File: src/rtl/reduce_pkg.sv
// ----------------------------------------------------------------------------
// reduce_pkg
//   Shared types and helpers for the pipelined reduction tree.
//   - reduce_op_t : reduction mode (OR / AND / XOR / NOR zero-flag)
//   - num_stages  : pipeline depth for a given width and levels-per-stage
//   - combine     : one 2-input tree node; NOR nodes combine as OR, the
//                   inversion is applied once at the root by the last stage
// ----------------------------------------------------------------------------
package reduce_pkg;

  typedef enum logic [1:0] {
    OP_OR  = 2'd0,
    OP_AND = 2'd1,
    OP_XOR = 2'd2,
    OP_NOR = 2'd3
  } reduce_op_t;

  // ceil(log2(width) / lvls_per_stg)
  function automatic int num_stages(input int width, input int lvls_per_stg);
    return ($clog2(width) + lvls_per_stg - 1) / lvls_per_stg;
  endfunction

  function automatic logic combine(input logic a, input logic b, input reduce_op_t op);
    logic r;
    case (op)
      OP_AND:  r = a & b;
      OP_XOR:  r = a ^ b;
      default: r = a | b;   // OP_OR and OP_NOR
    endcase
    return r;
  endfunction

endpackage

File: src/rtl/reduce_stage.sv
// ----------------------------------------------------------------------------
// reduce_stage
//   One pipeline stage of the reduction tree: LVLS combinational 2-input
//   levels followed by a valid/data/op register that holds under stall.
//
// Parameters
//   IN_W  : input node count (power of 2)
//   LVLS  : tree levels folded in this stage; output width is IN_W >> LVLS
//   LAST  : root stage, applies the NOR inversion before the register
//
// Ports
//   clk, rst_n   : clock, async active-low reset
//   in_vld       : upstream stage holds a valid item
//   in_data/op   : upstream nodes and mode
//   nxt_adv      : downstream stage advances (out_ready for the root stage)
//   adv          : this stage advances (empty or downstream advances)
//   out_vld/data/op : registered stage outputs
//   in_par/out_par  : parallel XOR tree, only with REDUCE_TREE_PARITY_EN
// ----------------------------------------------------------------------------
module reduce_stage
  import reduce_pkg::*;
#(
  parameter int IN_W = 4,
  parameter int LVLS = 2,
  parameter bit LAST = 1'b0
) (
  input  logic                     clk,
  input  logic                     rst_n,
  input  logic                     in_vld,
  input  logic [IN_W-1:0]          in_data,
  input  reduce_op_t               in_op,
`ifdef REDUCE_TREE_PARITY_EN
  input  logic [IN_W-1:0]          in_par,
  output logic [(IN_W>>LVLS)-1:0]  out_par,
`endif
  input  logic                     nxt_adv,
  output logic                     adv,
  output logic                     out_vld,
  output logic [(IN_W>>LVLS)-1:0]  out_data,
  output reduce_op_t               out_op
);

  localparam int OUT_W = IN_W >> LVLS;

  logic [IN_W-1:0]  tree;
  logic [OUT_W-1:0] nxt_data;

  // Fold in place: node i of the next level only reads nodes 2i and 2i+1,
  // both at or above i, so walking i upward never clobbers an unread node.
  always_comb begin
    tree = in_data;
    for (int k = 0; k < LVLS; k++) begin
      for (int i = 0; i < (IN_W >> (k + 1)); i++) begin
        tree[i] = combine(tree[2*i], tree[2*i+1], in_op);
      end
    end
    nxt_data = tree[OUT_W-1:0];
    if (LAST && (in_op == OP_NOR)) nxt_data = ~nxt_data;
  end

  // Stage moves when it is empty or the consumer takes its item.
  assign adv = !out_vld || nxt_adv;

  always_ff @(posedge clk or negedge rst_n) begin
    if (!rst_n) begin
      out_vld  <= 1'b0;
      out_data <= '0;
      out_op   <= OP_OR;
    end else if (adv) begin
      out_vld <= in_vld;
      if (in_vld) begin
        out_data <= nxt_data;
        out_op   <= in_op;
      end
    end
  end

`ifdef REDUCE_TREE_PARITY_EN
  logic [IN_W-1:0]  ptree;
  logic [OUT_W-1:0] nxt_par;

  always_comb begin
    ptree = in_par;
    for (int k = 0; k < LVLS; k++) begin
      for (int i = 0; i < (IN_W >> (k + 1)); i++) begin
        ptree[i] = ptree[2*i] ^ ptree[2*i+1];
      end
    end
    nxt_par = ptree[OUT_W-1:0];
  end

  always_ff @(posedge clk or negedge rst_n) begin
    if (!rst_n)               out_par <= '0;
    else if (adv && in_vld)   out_par <= nxt_par;
  end
`endif

endmodule

File: src/rtl/reduce_tree_pipe.sv
// ----------------------------------------------------------------------------
// reduce_tree_pipe
//   Pipelined binary reduction tree (OR / AND / XOR / NOR zero-flag) with a
//   valid/ready handshake on both sides. A register sits after every
//   LVLS_PER_STG tree levels and always after the root, so the depth is
//   N = ceil(log2(WIDTH)/LVLS_PER_STG) cycles.
//
// Parameters
//   WIDTH        : operand width, power of 2, 2..256
//   LVLS_PER_STG : tree levels per pipeline stage, 1..8
//
// Ports
//   clk, rst_n          : clock, async active-low reset
//   in_valid, in_ready  : input handshake; in_ready depends only on
//                         out_ready and stage valid bits
//   din, op             : operand and reduction mode
//   out_valid, out_ready: output handshake
//   dout                : reduction result
//   dout_par            : parity of din (only with REDUCE_TREE_PARITY_EN)
//
// Config macro: REDUCE_TREE_PARITY_EN adds a parallel XOR tree staged
// identically to the data tree, independent of op.
// ----------------------------------------------------------------------------
module reduce_tree_pipe
  import reduce_pkg::*;
#(
  parameter int WIDTH        = 64,
  parameter int LVLS_PER_STG = 2
) (
  input  logic             clk,
  input  logic             rst_n,
  input  logic             in_valid,
  output logic             in_ready,
  input  logic [WIDTH-1:0] din,
  input  reduce_op_t       op,
  output logic             out_valid,
  input  logic             out_ready,
  output logic             dout
`ifdef REDUCE_TREE_PARITY_EN
  ,output logic            dout_par
`endif
);

  localparam int LEVELS = $clog2(WIDTH);
  localparam int STAGES = num_stages(WIDTH, LVLS_PER_STG);

  // vld_pipe[s] is the valid bit feeding stage s; adv_pipe[s] is stage s
  // advancing. Index STAGES is the output port side.
  logic [STAGES:0] vld_pipe;
  logic [STAGES:0] adv_pipe;

  assign vld_pipe[0]      = in_valid;
  assign adv_pipe[STAGES] = out_ready;
  assign in_ready         = adv_pipe[0];
  assign out_valid        = vld_pipe[STAGES];

  for (genvar s = 0; s < STAGES; s++) begin : g_stg
    localparam int FIRST_LVL = s * LVLS_PER_STG;
    // The last stage may be narrower when LEVELS is not a multiple.
    localparam int LV = ((LEVELS - FIRST_LVL) < LVLS_PER_STG) ?
                        (LEVELS - FIRST_LVL) : LVLS_PER_STG;
    localparam int IW = WIDTH >> FIRST_LVL;
    localparam int OW = IW >> LV;

    logic [IW-1:0] d_in;
    logic [OW-1:0] d_out;
    reduce_op_t    op_in;
    reduce_op_t    op_out;
`ifdef REDUCE_TREE_PARITY_EN
    logic [IW-1:0] p_in;
    logic [OW-1:0] p_out;
`endif

    if (s == 0) begin : g_head
      assign d_in  = din;
      assign op_in = op;
`ifdef REDUCE_TREE_PARITY_EN
      assign p_in  = din;
`endif
    end else begin : g_link
      assign d_in  = g_stg[s-1].d_out;
      assign op_in = g_stg[s-1].op_out;
`ifdef REDUCE_TREE_PARITY_EN
      assign p_in  = g_stg[s-1].p_out;
`endif
    end

    reduce_stage #(
      .IN_W (IW),
      .LVLS (LV),
      .LAST (s == STAGES - 1)
    ) u_stage (
      .clk      (clk),
      .rst_n    (rst_n),
      .in_vld   (vld_pipe[s]),
      .in_data  (d_in),
      .in_op    (op_in),
`ifdef REDUCE_TREE_PARITY_EN
      .in_par   (p_in),
      .out_par  (p_out),
`endif
      .nxt_adv  (adv_pipe[s+1]),
      .adv      (adv_pipe[s]),
      .out_vld  (vld_pipe[s+1]),
      .out_data (d_out),
      .out_op   (op_out)
    );

    if (s == STAGES - 1) begin : g_tail
      // Root op is only needed inside the stage for the NOR inversion.
      logic unused_op;
      assign unused_op = ^op_out;
      assign dout      = d_out[0];
`ifdef REDUCE_TREE_PARITY_EN
      assign dout_par  = p_out[0];
`endif
    end
  end

endmodule

File: config.mk
export PLATFORM = asap7
export DESIGN_NAME = reduce_tree_pipe
export DESIGN_NICKNAME = d
export VERILOG_FILES = /design/src/rtl/reduce_pkg.sv /design/src/rtl/reduce_stage.sv /design/src/rtl/reduce_tree_pipe.sv
export SDC_FILE = /design/constraint.sdc
export NUM_CORES = 1
export LEC_CHECK = 0
export BUFFER_PORTS_ARGS = -buffer_cell BUFx4_ASAP7_75t_R
export CORE_UTILIZATION = 40
export CORNER = BC
export CTS_BUF_LIST = BUFx2_ASAP7_75t_R
export DETAILED_ROUTE_END_ITERATION = 16
export PLACE_DENSITY = 0.66
export SLEW_MARGIN = 0
export SYNTH_ARGS = -nofsm -noshare
export SYNTH_HDL_FRONTEND = slang
export SYNTH_SLANG_ARGS = --single-unit
export TNS_END_PERCENT = 100
File: constraint.sdc
# times in ps, capacitances in fF
create_clock -name clk -period 295 [get_ports clk]
set_clock_uncertainty 10 [all_clocks]
set_input_delay 29.5 -clock clk [delete_from_list [all_inputs] [get_ports clk]]
set_output_delay 29.5 -clock clk [all_outputs]
set_load 5 [all_outputs]
==> impl_metrics.ini, run 1 <==
[sta]
hold_slack_ps = 6.220
maxSlewViolCount = 0
finalHoldViolations = 0
fin_tns_setup_ps = 0
finalCriticalPeriod_ps = 227.8
setup_viol = 0
worstMarginPinSlew_ps = 94.99
timing.final.crit_share = 0.7723
rsz0062_at_grt = no
relSlewSlack = 0.7032
max_freq_mhz = 4389

[pwr]
p_seq_frac = 0.353
clockPowerShare = 0.109
ir_drop_v = 0.004780
p_switching_mw = 0.2227
p_sw_frac = 0.3876
internal-power_mw = 0.3517
combPwrFrac = 0.538
leakagePower_nw = 31.17
power_density_nw_per_um2 = 10490
p_total_mw = 0.5744

[critical_path]
r2r_end = g_stg[0].u_stage.out_data[14]
worstPathCellList = OR2x2 -> OR3x1 -> BUFx4
path_delay_family = simple AND/OR/NAND/NOR gates
reg2reg_depth = 4
path_max_fanout = 6
slowest_stage = DFFASRHQNx1
worstPathRequired_ps = 256
endpoint_kind = output pin
timing.rr.start = g_stg[2].u_stage.out_vld
startpoint_type = register
cp_slowest_stage_delay_ps = 54
r2r_slack_ps = 80
critical_path_class = reg -> out
critPathArrivalTime_ps = 188
path_buf_inv = 1

[cells_and_area]
nNetsFinal = 535
drive_gt1_frac = 0.3276
synthToLayoutAreaGrowth_pct = 22.47
instances_no_fill = 540
nFillCells = 561
diodes = 0

[logic_synthesis]
yosysWarnings = 1
synthTopCellsByCount = 32 x AND2x2, 32 x INVx1, 29 x NOR2x1, 28 x DFFASRHQNx1, 27 x OR3x1
seq_area_frac_synth = 0.2374
syn-cell-area_sq_um = 44.70
yosys.area.top_type_share = 0.2374
synth-seq-cells = 28
ys.flop_type = DFFASRHQNx1
synth_area_per_cell_sq_um = 0.1202
synth_top_cell_by_area = DFFASRHQNx1
netlist_instances = 372
synthTopCellsByArea = DFFASRHQNx1 24%, AO221x1 7.2%, AND2x2 6.3%, NOR2x1 5.7%, OR3x1 5.3%
async_flop_share = 1.000
synth_cell_types = 32

[clock_tree]
htreeDepth = 1
cts.path.max_buffers = 2
cts_made_buffers = 3
postCtsSetupRepairBufs = 0
cts_root_buffer = BUFx2
ctsHoldBuffers = 4
cts_tree = built
clock_latency_ps = 40
clock-sinks = 28
path_clk_slew_ps = 37
cts.repair.resized = 0

[die]
die_area_sq_um = 158.0
core_sq_um = 108.0
io_pins = 73
fp.dieW_microns = 12.57
die_y_microns = 12.57
start_util = 0.4138
rows = 38

[detailed_routing]
drc = 0
num_vias = 3869
via_per_inst = 7.165
dr.pass1.iters = 4
dr_wl_m4_microns = 82
drtIter0Drc = 89
drt-wirelength-per-cell_microns = 1.796
m3_length_microns = 488
routedLengthm2_microns = 353
drtAntennaViolNets = 0
wirelength_microns = 970
top_layer = M5

[worst_hold_path]
hp-start = din[6]
worstHoldEndpoint = g_stg[0].u_stage.out_data[1]
hold_depth = 4
hp-class = in -> reg

[placed_design]
dp_hpwl_microns = 762.7
placedCellCount = 532
io_buffer_count = 72
place_congestion = 0.5836

[grt]
grt_overflow = 0
grt_pass1_vias = 3799
grt_max_degree = 35
gr-usage-all-layers = 0.07322
grt_pass1_wl_microns = 1610

[run_status]
status = finished, final reports clean

[job]
drv_cap = 0
area by class of cell:
cell class              count  area [sq um]  share of cell area
clock inverters             1       0.07290            0.001332
well taps                  76         2.216             0.04048
clock buffers               3        0.2187            0.003995
flip-flops and latches     28         10.61              0.1939
inverters                  34         1.516             0.02770
multi-input cells         294         31.24              0.5707
repair buffers             76         7.640              0.1395
tie cells                  28         1.225             0.02237
worst register-to-register path, delay by kind of cell (launching register included):
family / cells / stage delay [ps]
flip-flops: 1 / 54
AO/OA/AOI/OAI: 1 / 32
AND/OR/NAND/NOR: 3 / 106
stage by stage:
step / setup slack [ps] / utilization / cell area, sq um
3_5_place_dp: 67.45 / 0.5014 / 54.16
3_3_place_gp: 70.87 / 0.5014 / 54.16
5_1_grt: 61.65 / 0.5067 / 54.75
6_report: 67.17 / 0.5067 / 54.75
4_1_cts: 66.87 / 0.5067 / 54.75
2_1_floorplan: 97.99 / - / 45.88
state kept, by name, indices dropped and copies added (netlist names):
name                    cells
g_stg.u_stage.out_data     21
g_stg.u_stage.out_vld       3
g_stg.u_stage.out_op        4
cell families (layout without fill, tap and decap cells):
| kind of cell | Yosys count | after routing | synth area share |
|---|---|---|---|
| XOR/XNOR | 18 | 18 | 0.06458 |
| AND/OR/NAND/NOR | 172 | 172 | 0.3575 |
| AO/OA/AOI/OAI | 104 | 104 | 0.2769 |
| flip-flops | 28 | 28 | 0.2374 |
| buffers and inverters | 49 | 114 | 0.06262 |
| other | 1 | 28 | 0.0009785 |
power groups by stage:
stage / Combinational (mW) / Clock [mW] / Sequential, mW
floorplan: 0.239 / 0 / 0.200
global placement: 0.305 / 0 / 0.206
finish: 0.309 / 0.0624 / 0.203
detailed placement: 0.308 / 0 / 0.207
global route: 0.323 / 0.0655 / 0.206
CTS: 0.309 / 0.0629 / 0.203
cells in the final DEF, fill, tap and decap left out, drive strengths merged, types with 14 or more instances in the layout:
master,synthesis,final
DFFASRHQN,28,28
OR4,20,20
INV,34,35
AND3,25,25
BUF,15,79
AO21,19,19
AO221,22,22
AND2,33,33
NOR2,29,29
XNOR2,14,14
OA21,14,14
OR3,27,27
AND4,16,16
TIEHI,1,28
how the worst max path moves through the flow:
stage	startpoint	to	slack, ps	depth (start not counted)
2_1_floorplan	g_stg[2].u_stage.out_vld	g_stg[0].u_stage.out_data[4]	98	7
3_3_place_gp	op[0]	g_stg[0].u_stage.out_data[3]	71	7
3_5_place_dp	op[0]	g_stg[0].u_stage.out_data[3]	67	7
4_1_cts	g_stg[2].u_stage.out_vld	in_ready	67	3
5_1_grt	g_stg[2].u_stage.out_vld	in_ready	62	3
6_report	g_stg[2].u_stage.out_vld	in_ready	67	3
per-layer routing:
| metal | global-route usage | vias to the layer above |
|---|---|---|
| M1 | - | 1554 |
| M2 | 0.1535 | 2052 |
| M3 | 0.1562 | 220 |
| M4 | 0.02046 | 43 |
| M5 | 0.02443 | 0 |
| M6 | 0 | 0 |
| M7 | 0 | - |
(Power assumes the default switching activity.)
==> run 2, diff against run 1 <==
--- a/config.mk
+++ b/config.mk
@@ -5,12 +5,13 @@
 export SDC_FILE = /design/constraint.sdc
 export NUM_CORES = 1
 export LEC_CHECK = 0
+export ABC_AREA = 1
 export BUFFER_PORTS_ARGS = -buffer_cell BUFx4_ASAP7_75t_R
 export CORE_UTILIZATION = 40
 export CORNER = BC
 export CTS_BUF_LIST = BUFx2_ASAP7_75t_R
 export DETAILED_ROUTE_END_ITERATION = 16
-export PLACE_DENSITY = 0.66
+export PLACE_DENSITY = 0.65
 export SLEW_MARGIN = 0
 export SYNTH_ARGS = -nofsm -noshare
 export SYNTH_HDL_FRONTEND = slang
==> constraint.sdc (replaced) <==
# times in ps, capacitances in fF
create_clock -name clk -period 225 [get_ports clk]
set_clock_uncertainty 10 [all_clocks]
set_input_delay 22.5 -clock clk [delete_from_list [all_inputs] [get_ports clk]]
set_output_delay 22.5 -clock clk [all_outputs]
set_load 5 [all_outputs]
==> run 2 against run 1 <==
  * Global-route usage decreased by 1.0 points
  * Die area increased by 17%
  * First-iteration DRC count decreased by 53%
  * Cell area increased by 19%
  * Synthesized area increased by 21%
  * Register-to-register slack got worse by 60 ps
  * Cell count increased by 28%
  * Synthesized cell count increased by 35%
  * Critical path type unchanged
  * Largest power group unchanged
==> impl_metrics.ini, run 2 <==
[run_status]
status = finished, final reports clean

[detailed_routing]
via_per_inst = 5.681
wirelength_microns = 898
num_vias = 3937
dr.pass1.iters = 3
drt-wirelength-per-cell_microns = 1.296
drtAntennaViolNets = 0
drc = 0
drtIter0Drc = 42

[sta]
relSlewSlack = 0.7114
max_freq_mhz = 4592
timing.final.crit_share = 0.9678
maxSlewViolCount = 0
fin_tns_setup_ps = 0
finalHoldViolations = 0
setup_viol = 0
worstMarginPinSlew_ps = 92.35
rsz0062_at_grt = no
finalCriticalPeriod_ps = 217.8

[logic_synthesis]
synth_comb_area_leader = simple AND/OR/NAND/NOR gates
async_flop_share = 1.000
synth.most_common_cell = NAND2x1
yosysWarnings = 1
synth_top_cell_by_area = NAND2x1
synth-seq-cells = 28
synth_cell_types = 27
synth-simple-area-share = 0.4415
synthTopCellsByCount = 159 x NAND2x1, 74 x INVx1, 66 x NOR2x1, 64 x OAI21x1, 29 x AOI21x1
synth_compound_area_frac = 0.2605
syn-cell-area_sq_um = 54.06
synthTopCellsByArea = NAND2x1 26%, DFFASRHQNx1 20%, OAI21x1 14%, NOR2x1 11%, AOI21x1 6.3%
seq_area_frac_synth = 0.1963
ys.flop_type = DFFASRHQNx1
synth_xor_area_frac = 0.002967
netlist_instances = 503
synth_area_per_cell_sq_um = 0.1075
synth_fa_ha_area_frac = 0
yosys.area.top_type_share = 0.2573

[cells_and_area]
synthToLayoutAreaGrowth_pct = 20.50
diodes = 0
reg_top3 = g_stg.u_stage.out_data x21, g_stg.u_stage.out_op x4, g_stg.u_stage.out_vld x3
largest_reg_flops = 21
drive_gt1_frac = 0.2151
top_register = g_stg.u_stage.out_data
design_area_sq_um = 65.14
final_cell_mix = 158 x NAND2x1, 74 x INVx1, 72 x BUFx4
nNetsFinal = 680
nFillCells = 754
layout_commonest_cell = NAND2x1

[worst_hold_path]
hp-class = in -> reg
hp-start = op[1]

[placed_design]
place_area_sq_um = 64.27
place_congestion = 0.5123
dp_hpwl_microns = 779.5
io_buffer_count = 72

[job]
drv_cap = 0

[die]
die_y_microns = 13.63
rows = 42
die_area_sq_um = 185.6
fp.dieW_microns = 13.63
core_sq_um = 131.0
io_pins = 73
start_util = 0.4126

[critical_path]
critPathArrivalTime_ps = 185
cp-startpoint = g_stg[2].u_stage.out_vld
critical_path_class = reg -> out
worstPathRequired_ps = 193
startpoint_type = register
endpoint_kind = output pin
timing.rr.start = g_stg[0].u_stage.out_op[1]
path_max_fanout = 8

[grt]
grt_overflow = 0
gr-usage-all-layers = 0.06287
grt_max_degree = 29
grt_pass1_wl_microns = 1574
grt_pass1_vias = 3959

[clock_tree]
clock-sinks = 28
htreeDepth = 1
cts_root_buffer = BUFx2
path_clk_slew_ps = 35
cts_made_buffers = 3
clock_latency_ps = 39
cts_tree = built
cts.path.max_buffers = 2

[pwr]
ir_drop_v = 0.003109
power_density_nw_per_um2 = 13650
leakagePower_nw = 36.45
-- run 2: layer usage --
metal | wire, microns | share of wire | vias up | global-route usage
M1 | - | - | 1740 | -
M2 | 344 | 0.38 | 2043 | 0.1347
M3 | 454 | 0.51 | 115 | 0.1331
M4 | 65 | 0.072 | 39 | 0.02077
M5 | 34 | 0.038 | 0 | 0.01600
M6 | 0 | 0 | 0 | 0
M7 | 0 | 0 | - | 0
-- run 2: final timing paths --
path | to | slack, ps | cells past startpoint
worst max-delay path | in_ready | 7 | 5
worst min-delay path | g_stg[0].u_stage.out_op[1] | 5 | 4
worst max register to register | g_stg[1].u_stage.out_data[1] | 20 | 7
worst min register to register | g_stg[1].u_stage.out_vld | 32 | 1
max in group asynchronous | g_stg[0].u_stage.out_data[10] | 173 | 3
min in group asynchronous | g_stg[1].u_stage.out_op[1] | 9 | 3
-- run 2: what timing repair did --
action,CTS,global route
setup buffers,2,0
resized for setup,1,0
hold endpoints to repair,31,0
hold buffers,5,0
endpoints found under the setup margin,1,0
-- run 2: cell families after synthesis --
logic type	count (synthesis)
AOI/OAI and AO/OA	125
other	1
buffers and inverters	91
DFF	28
xor gates and xnor gates	1
and+or+nand+nor	257
-- run 2: worst max-delay path, cell delays in order (launching register included) --
cell         delay [ps]
DFFASRHQNx1          54
NOR2x2               17
NAND2x2              19
INVx1                17
NAND2x2              14
BUFx4                24
-- run 2: area by class of cell --
cell class,count,area (sq um),area share
Clock buffer,3,0.2187,0.003357
Clock inverter,1,0.05832,0.0008953
Inverter,79,3.528,0.05416
Multi-Input combinational cell,383,38.17,0.5859
Sequential cell,28,10.61,0.1629
Tap cell,84,2.449,0.03760
Tie cell,28,1.225,0.01880
Timing Repair Buffer,87,8.879,0.1363
-- run 2: where the power goes --
part	internal, mW	switching, mW	total, mW	leakage [nW]
registers	0.220	0.0454	0.265	3.28
logic	0.226	0.321	0.546	33.0
clock network	0.0201	0.0579	0.0779	0.163
-- run 2: metrics by stage --
| step | power (mW) | utilization | hold WS (ps) | setup WS, ps | cells |
|---|---|---|---|---|---|
| 3_5_place_dp | 0.8160 | 0.4904 | 22.91 | 24.74 | 682 |
| 6_report | 0.8894 | 0.4971 | 4.886 | 7.244 | 693 |
| 3_3_place_gp | 0.8083 | 0.4904 | 22.69 | 27.45 | 682 |
| 2_1_floorplan | 0.7168 | - | -4.404 | 32.98 | 530 |
| 4_1_cts | 0.8954 | 0.4971 | 4.268 | 7.967 | 693 |
| 5_1_grt | 0.9283 | 0.4971 | 2.956 | 0.5677 | 693 |
